`src/rtl/light_package.sv`:
```
// Shared light colour encoding and approach identifiers for the traffic-light
// controller and the intersection model.
package light_package;

    typedef enum logic [1:0] {
        red    = 2'b00,
        yellow = 2'b01,
        green  = 2'b10
    } colors;

    typedef enum logic [1:0] {
        EW_STR  = 2'd0,
        EW_LEFT = 2'd1,
        NS      = 2'd2
    } approach_t;

    localparam int unsigned NUM_APPROACH = 3;

    function automatic logic is_green(input logic [1:0] c);
        return c == green;
    endfunction

endpackage

```
`src/rtl/approach_queue.sv`:
```
// One approach of the intersection: a car count fed by arrival pulses and
// drained on green at one car every DEP_GAP cycles.
module approach_queue
    import light_package::*;
#(
    parameter int unsigned QDEPTH  = 7,
    parameter int unsigned DEP_GAP = 2,
    localparam int unsigned CW     = $clog2(QDEPTH + 1)
) (
    input  logic          clk,
    input  logic          reset,
    input  logic          arrive,
    input  logic [1:0]    light,
    output logic [CW-1:0] count,
    output logic          sensor,
    output logic          drop
);

    localparam int unsigned   GW       = (DEP_GAP > 1) ? $clog2(DEP_GAP) : 1;
    localparam logic [CW-1:0] FULL     = CW'(QDEPTH);
    localparam logic [GW-1:0] GAP_LOAD = GW'(DEP_GAP - 1);

    logic [CW-1:0] r_count;
    logic [GW-1:0] r_gap;
    logic          w_green;
    logic          w_depart;
    logic          w_full;

    // The undefined colour 2'b11 is not green, so it holds cars like red.
    assign w_green  = is_green(light);
    assign w_full   = (r_count == FULL);
    assign w_depart = w_green && (r_count != '0) && (r_gap == '0);

    always_ff @(posedge clk) begin
        if (reset) begin
            r_count <= '0;
            r_gap   <= '0;
        end else begin
            if (!w_green)
                r_gap <= '0;
            else if (w_depart)
                r_gap <= GAP_LOAD;
            else if (r_gap != '0)
                r_gap <= r_gap - GW'(1);

            case ({arrive, w_depart})
                2'b10: if (!w_full) r_count <= r_count + CW'(1);
                2'b01: r_count <= r_count - CW'(1);
                default: r_count <= r_count;
            endcase
        end
    end

    assign count  = r_count;
    assign sensor = (r_count != '0);
    assign drop   = arrive && !w_depart && w_full;

endmodule

```
`config.mk`:
```
export PLATFORM = ihp-sg13g2
export DESIGN_NAME = approach_queue
export DESIGN_NICKNAME = d
export VERILOG_FILES = /design/src/rtl/light_package.sv /design/src/rtl/approach_queue.sv
export SDC_FILE = /design/constraint.sdc
export NUM_CORES = 1
export LEC_CHECK = 0
export ABC_AREA = 1
export BUFFER_PORTS_ARGS = -buffer_cell sg13g2_buf_4
export CAP_MARGIN = 20
export CORE_AREA = 18 18 81 84
export DETAILED_ROUTE_END_ITERATION = 8
export DIE_AREA = 0 0 99 102
export GPL_TIMING_DRIVEN = 0
export HOLD_SLACK_MARGIN = 0.15
export MAX_ROUTING_LAYER = Metal4
export SLEW_MARGIN = 20
export SYNTH_ARGS = -nofsm -noshare
export SYNTH_HDL_FRONTEND = slang
export SYNTH_SLANG_ARGS = --single-unit
```
`constraint.sdc`:
```
create_clock -name clk -period 1.95 [get_ports clk]
set_input_delay 0.39 -clock clk [delete_from_list [all_inputs] [get_ports clk]]
set_output_delay 0.39 -clock clk [all_outputs]
set_load 0.02 [all_outputs]
```
==> impl_metrics.tcl, run 1 <==
set metrics [dict create \
    status "finished clean" \
    ys.flop_type "dfrbpq_1" \
    drt_pass1_iterations 4 \
    drv_fanout 0 \
    fin_util_pct 16.6 \
    antenna_found_initial 0 \
    p_per_area_nw_per_um2 320 \
    numClockSinks 4 \
    routed_via_density 4.31 \
    io-pin-count 10 \
    grt_pass1_vias 259 \
    synth_seq_cells 4 \
    critical_path.max_fanout 5 \
    nWellTaps 0 \
    synth_warnings 1 \
    cp.depth 6 \
    ctsHoldBuffers 0 \
    rows 17 \
    wirelength_um 901 \
    post_synth.cell_area_avg_sq_um 14.2 \
    start_util_pct 12.1 \
    crit_path_end_kind "output port" \
    clock_skew_ps 0.292 \
    antenna_left 0 \
    n_fill_cell 300 \
    hold_depth 3 \
    grt_max_degree 6 \
    cp_cell_sequence "nor2_2 > nand2_2 > nand2_2 > nand3_1 > nor2_1 > buf_4" \
    crit_buf_inv 1 \
    cpMostUsedCell "nand2_2" \
    rr_worst_depth 7 \
    clk_latency_ps 130 \
    drt_iter0_drc 20 \
    place_congestion 0.552 \
    static-leakage-power_nw 212 \
    die_h_um 102 \
    grt_pass1_wl_mm 1.59 \
    rsz0062_at_grt "false" \
    critical_path_class "reg -> out" \
    min_path_type "reg -> reg" \
    grt.total_usage_pct 2.30 \
    core_sq_um 4010 \
    syn_to_final_growth_pct 37.1 \
    drc 0 \
    yosysTopAreaCellShare_pct 40.4 \
    synth_cell_types 17 \
    ys_top_cells_by_count "4 x dfrbpq_1, 4 x inv_1, 4 x nand2_2" \
    r2r_slack_ps 1070 \
    crit_arrival_ps 890 \
    relSlewSlack_pct 95.4 \
    cts_resized 0 \
    max_freq_ghz 0.781 \
    slowest_delay_ps 210 \
    max-vdd-ir-drop_mv 1.37 \
    numCtsBuffers 3 \
    startpoint_type "flop" \
    vias 211 \
    die_area_sq_um 10100 \
    cts_htree_levels 1 \
    io_buffers 9 \
    diodes 0 \
    fin_nets 56 \
    maxSlewViolCount 0 \
    ys_top_cells_by_area "dfrbpq_1 40%, nand2_2 9.0%, nor2_2 6.7%, nand3_1 5.6%, nor2b_2 5.2%" \
    wl_per_cell_um 18.4 \
    cts.path.max_buffers 2 \
    drive_gt1_share_pct 51.0 \
    synthesis.area_sq_um 484 \
    tightest_slew_ps 116 \
    fin_crit_ps 1280 \
    layout_setup_ws_ps 670 \
    cts_tree "done" \
    netlist_instances 34 \
    finalSetupViolations 0 \
    postCtsSetupBuffers 0 \
    dp_worst_setup_slack_ps 682 \
    critPathTopFamily "simple AND/OR/NAND/NOR gates" \
    cap_violations 0 \
    clockRootBuffer "buf_2" \
    yosys.area.top_type "dfrbpq_1" \
    finalHoldViolCount 0 \
    hpwl_um 806 \
    setup-tns-final_ps 0 \
    clk_pin_slew_ps 30 \
    die_x_um 99 \
    min_period_over_period_pct 65.7 \
    cp.required_ps 1560 \
    cp_slowest_cell "dfrbpq_1" \
    synth_seq_area_share_pct 40.4 \
    globalRoute.totalOverflow 0 \
]
-- cells by family (layout without fill, tap and decap cells) --
group           Yosys count  count (layout)  synth area share [%]
buf+inv                   5              17                  5.99
other cells               1               4                  1.50
compound gates            3               3                  7.49
flops                     4               4                  40.4
simple gates             21              21                  44.6
-- registers in the layout, summed over array words and instances (netlist names) --
name and count:
count 3, r_gap 1
-- layout make-up --
class / count / area [sq um] / share of cell area (%)
Clock buffer: 3 / 27.2 / 4.10
Inverter: 5 / 29.0 / 4.37
Multi-Input combinational cell: 24 / 252 / 38.0
Sequential cell: 4 / 196 / 29.5
Tie cell: 4 / 29.0 / 4.37
Timing Repair Buffer: 9 / 131 / 19.7
-- where the power goes --
group | internal (W) | switching [W]
registers | 0.000117 | 0.00000308
clock network | 0.0000299 | 0.0000179
logic | 0.0000222 | 0.0000217
total | 0.000169 | 0.0000427
-- per-stage QoR --
stage	instances	hold slack (ps)	power, W	cell area [sq um]
6_report	49	340	0.000212	664
5_1_grt	49	376	0.000225	664
4_1_cts	49	342	0.000214	664
3_5_place_dp	46	334	0.000165	637
3_3_place_gp	46	333	0.000164	637
2_1_floorplan	37	310	0.000147	506
-- worst register-to-register path, stage by stage, from the launching register on --
cell and delay (ps):
dfrbpq_1 210, nor2_2 100, nand2_2 70, nand2_2 70
nand3_1 120, nand2_2 70, nand2b_2 50, a21oi_2 60
-- cells in the final DEF, fill, tap and decap left out --
cell type / synthesis / routed
tiehi: 1 / 4
nor2b_2: 2 / 2
buf_2: 0 / 3
buf_4: 0 / 9
nand2_2: 4 / 4
nor3_2: 1 / 1
nor2_1: 3 / 3
nand2_1: 2 / 2
a21o_1: 1 / 1
inv_2: 1 / 1
dfrbpq_1: 4 / 4
nor2_2: 3 / 3
a21oi_2: 1 / 1
inv_1: 4 / 4
nand4_1: 1 / 1
a21oi_1: 1 / 1
nand2b_2: 1 / 1
nand2b_1: 1 / 1
nand3_1: 3 / 3
-- routing by layer --
metal,up-vias,global-route usage [%],routed length [um],part of all wire (%)
Metal4,0,0,0,0
Metal3,0,2.23,278,31
Metal1,135,-,-,-
Metal5,-,-,0,0
Metal2,76,4.70,622,69
-- worst paths after layout --
kind,start,to
max,count[0],drop
min,r_gap,r_gap
max reg2reg,count[0],count[0]
min reg2reg,r_gap,r_gap
Note: power is estimated with default switching activity, not from simulation.
==> run 2: changes to the inputs <==
==> constraint.sdc (replaced) <==
create_clock -name clk -period 1.2 [get_ports clk]
set_input_delay 0.24 -clock clk [delete_from_list [all_inputs] [get_ports clk]]
set_output_delay 0.24 -clock clk [all_outputs]
set_load 0.02 [all_outputs]
==> impl_metrics.tcl, run 2 (synthesis gave the netlist of run 1 again) <==
set metrics [dict create \
    final_common_cell "buf_4" \
    maxSlewViolCount 0 \
    final_cell_mix "9 x buf_4, 4 x inv_1, 4 x nand2_2, 4 x tiehi, 4 x buf_1" \
    grt_max_degree 6 \
    endpoint "drop" \
    rsz0062_at_grt "false" \
    p_total_w 0.000351 \
    numClockSinks 4 \
    fin_util_pct 17.3 \
    wl_per_cell_um 17.7 \
    grt.total_usage_pct 2.30 \
    crit_path_end_kind "output port" \
    dp_cells 46 \
    die_h_um 102 \
    clock_skew_ps 0.311 \
    crit_arrival_ps 850 \
    place_congestion 0.552 \
    io_buffers 9 \
    largest_register_ff_count 3 \
    relSlewSlack_pct 95.3 \
    drive_gt1_share_pct 49.1 \
    io-pin-count 10 \
    min_path_type "in -> reg" \
    reg2reg_from "count[1]" \
    routed_via_density 4.23 \
    critical_path_class "reg -> out" \
    max_freq_ghz 0.914 \
    fin_nets 60 \
    dp_worst_setup_slack_ps 209 \
    status "finished clean" \
    critical_path.max_fanout 4 \
    die_area_sq_um 10100 \
    p_per_area_nw_per_um2 505 \
    drc 0 \
    start_util_pct 12.1 \
    min_period_over_period_pct 91.2 \
    cts.path.max_buffers 2 \
    die_x_um 99 \
    cap_violations 0 \
    syn_to_final_growth_pct 43.4 \
    core_sq_um 4010 \
    wirelength_um 938 \
    timing.critical_path.from "count[1]" \
    cts_tree "done" \
    cts_htree_levels 1 \
    grt_pass1_vias 259 \
    finalHoldViolCount 0 \
    max-vdd-ir-drop_mv 2.19 \
    clockRootBuffer "buf_2" \
    setup-tns-final_ps 0 \
    layout_setup_ws_ps 106 \
    drt_pass1_iterations 2 \
    numCtsBuffers 3 \
    r2r_slack_ps 270 \
    grt_pass1_wl_mm 1.59 \
    rr_worst_depth 8 \
    final_cells 53 \
    clk_latency_ps 130 \
    globalRoute.totalOverflow 0 \
    cp.required_ps 960 \
    finalSetupViolations 0 \
    diodes 0 \
    tightest_slew_ps 119 \
    rows 17 \
    antenna_left 0 \
    r2r_end "count[0]" \
    vias 224 \
    ctsHoldBuffers 0 \
    hpwl_um 806 \
    drv_fanout 0 \
    clk_pin_slew_ps 30 \
    static-leakage-power_nw 209 \
    drt_iter0_drc 13 \
    fin_crit_ps 1090 \
    startpoint_type "flop" \
    nWellTaps 0 \
    antenna_found_initial 0 \
]
## run 2: cell types whose count changed in the layout (fill, tap and decap cells not counted)
cell	change
buf_1	+4
dfrbpq_1	-1
dfrbpq_2	+1
## run 2: where the power goes
part / switching, W / internal, W
Clock: 0.0000291 / 0.0000486
Combinational: 0.0000367 / 0.0000400
Sequential: 0.00000503 / 0.000191
## run 2: layer usage
metal   share of wire [%]  wire (um)  up-vias  GRT usage, %
Metal4                  0          0        0             0
Metal3                 32        299        0          2.23
Metal1                  -          -      144             -
Metal2                 68        639       80          4.70
Metal5                  0          0        -             -
## run 2: final cells by class
cell class              count  area [sq um]
multi-input cells          24           252
repair buffers             13           160
fillers                   300          3310
clock buffers               3          27.2
flip-flops and latches      4           198
inverters                   5          29.0
tie cells                   4          29.0
## run 2: worst min path at each step
stage / startpoint / endpoint / slack (ps) / cells after the start
after detailed placement: r_gap / r_gap / 330 / 3
after floorplan: reset / count[0] / 290 / 1
final: reset / count[0] / 250 / 2
after CTS: reset / count[0] / 250 / 2
after global placement: r_gap / r_gap / 330 / 3
after global routing: reset / count[0] / 240 / 2
## run 2: what timing repair did
action	CTS	global route
setup buffers	0	4
setup endpoints to repair	0	1
gates resized for setup	0	1
## run 2: per-stage QoR
step	instance area, sq um	hold WS (ps)
2_1_floorplan	506	290
5_1_grt	695	241
3_3_place_gp	637	333
6_report	695	249
4_1_cts	664	247
3_5_place_dp	637	334
## run 2: worst max-delay path, cell delays in order, from the launching register on
cell	delay, ps
dfrbpq_1	200
nor2_2	90
nand2_2	70
nand2_2	50
nand3_1	100
nor2_1	90
buf_4	120
==> run 3: changes to the inputs <==
--- a/config.mk
+++ b/config.mk
@@ -14,6 +14,7 @@
 export GPL_TIMING_DRIVEN = 0
 export HOLD_SLACK_MARGIN = 0.15
 export MAX_ROUTING_LAYER = Metal4
+export SETUP_SLACK_MARGIN = 0.15
 export SLEW_MARGIN = 20
 export SYNTH_ARGS = -nofsm -noshare
 export SYNTH_HDL_FRONTEND = slang
==> impl_metrics.tcl, run 3 (synthesis gave the netlist of run 1 again) <==
set metrics [dict create \
    status "finished clean" \
    max_freq_ghz 0.933 \
    io-pin-count 10 \
    routed-wl-metal4_um 4 \
    routed_via_density 4.42 \
    min_path_type "in -> reg" \
    cts_tree "done" \
    largest_register_ff_count 3 \
    p_per_area_nw_per_um2 496 \
    drt_pass1_iterations 4 \
    clkPwrFrac_pct 21.3 \
    syn_to_final_growth_pct 52.4 \
    dp_worst_setup_slack_ps 209 \
    grt_pass1_vias 286 \
    grt_max_degree 5 \
    crit_path_end_kind "output port" \
    wirelength_metal2_um 650 \
    place_congestion 0.552 \
    clockRootBuffer "buf_2" \
    min_from "reset" \
    layout_setup_ws_ps 128 \
    timing.critical_path.from "count[1]" \
    wl_metal3_um 326 \
    relSlewSlack_pct 95.3 \
    numCtsBuffers 3 \
    min_period_over_period_pct 89.3 \
    final_common_cell "buf_4" \
    cap_violations 0 \
    rsz0062_at_grt "true" \
    die_area_sq_um 10100 \
    cp.required_ps 960 \
    dp_cells 46 \
    drt_iter0_drc 26 \
    p_int_w 0.000292 \
    maxSlewViolCount 0 \
    die_h_um 102 \
    static-leakage-power_nw 207 \
    fin_nets 64 \
    nWellTaps 0 \
    p_comb_share_pct 25.0 \
    core_sq_um 4010 \
    clk_pin_slew_ps 30 \
    final_cell_mix "8 x buf_4, 7 x buf_1, 4 x nand2_2, 4 x buf_2, 4 x tiehi" \
    antenna_found_initial 0 \
    p_switching_w 0.0000739 \
    crit_arrival_ps 830 \
    critical_path.max_fanout 4 \
    finalSetupViolations 0 \
    max-vdd-ir-drop_mv 1.72 \
    ctsHoldBuffers 0 \
    clk_latency_ps 130 \
    die_x_um 99 \
    antenna_left 0 \
    wirelength_um 981 \
    finalHoldViolCount 0 \
    setup-tns-final_ps 0 \
    clock_skew_ps 0.270 \
    rows 17 \
    hpwl_um 806 \
    tightest_slew_ps 119 \
    drv_fanout 0 \
    fin_crit_ps 1070 \
    startpoint_type "flop" \
    drc 0 \
    io_buffers 9 \
    grt_pass1_wl_mm 1.67 \
    sw_frac_of_total_pct 20.2 \
    vias 252 \
    drive_gt1_share_pct 50.9 \
    start_util_pct 12.1 \
    power_frac_seq_pct 53.7 \
    fin_util_pct 18.4 \
    wl_per_cell_um 17.2 \
    final_cells 57 \
    grt.total_usage_pct 2.38 \
    reg2reg_from "count[1]" \
    globalRoute.totalOverflow 0 \
    numClockSinks 4 \
    n_fill_cell 299 \
    cts_htree_levels 1 \
    critical_path_class "reg -> out" \
    cts.path.max_buffers 2 \
    diodes 0 \
]
run 3: cell count changes in the layout (fill, tap and decap cells not counted), sizes merged:
cell,before,now
buf,16,20
run 3: through the flow:
step	cell area [sq um]	total power (W)	hold slack [ps]
finish	738	0.000366	246
global route	738	0.000388	241
CTS	719	0.000359	247
detailed placement	637	0.000269	334
global placement	637	0.000267	333
floorplan	506	0.000239	290
run 3: critical path, cell delays in order, from the launching register on:
cell and delay [ps]:
dfrbpq_2 190, nor2_2 90, nand2_2 70, buf_1 70, buf_1 60, buf_1 60
buf_2 70, buf_8 80
run 3: worst paths after layout:
kind | end | slack, ps | cells after the start
min reg2reg | count[2] | 350 | 2
max reg2reg | count[0] | 250 | 8
max | sensor | 130 | 7
min | count[0] | 250 | 2
run 3: what timing repair did:
item | CTS | global route
setup buffers | 7 | 1
pin swaps | 3 | 3
gates resized for setup | 2 | 3
endpoints found under the setup margin | 1 | 3
gates cloned | 0 | 0
hold endpoints to repair | 0 | 0
run 3: final cells by class:
| cell class | count | area, sq um | area share [%] |
|---|---|---|---|
| timing repair buffer | 17 | 200 | 27.0 |
| multi-input combinational | 24 | 252 | 34.2 |
| inverter | 5 | 30.8 | 4.18 |
| clock buffer | 3 | 27.2 | 3.69 |
| tie | 4 | 29.0 | 3.93 |
| sequential | 4 | 200 | 27.0 |
run 3: routing by layer:
metal	track usage, %	share of wire (%)
Metal3	2.30	33
Metal4	0	0.41
Metal5	-	0
Metal2	4.84	66
run 3: power groups by stage:
stage / clock network (W) / logic (W) / registers [W]
6_report: 0.0000779 / 0.0000916 / 0.000197
4_1_cts: 0.0000798 / 0.0000829 / 0.000197
2_1_floorplan: 0 / 0.0000390 / 0.000200
3_5_place_dp: 0 / 0.0000713 / 0.000197
5_1_grt: 0.0000909 / 0.0000999 / 0.000197
3_3_place_gp: 0 / 0.0000703 / 0.000197
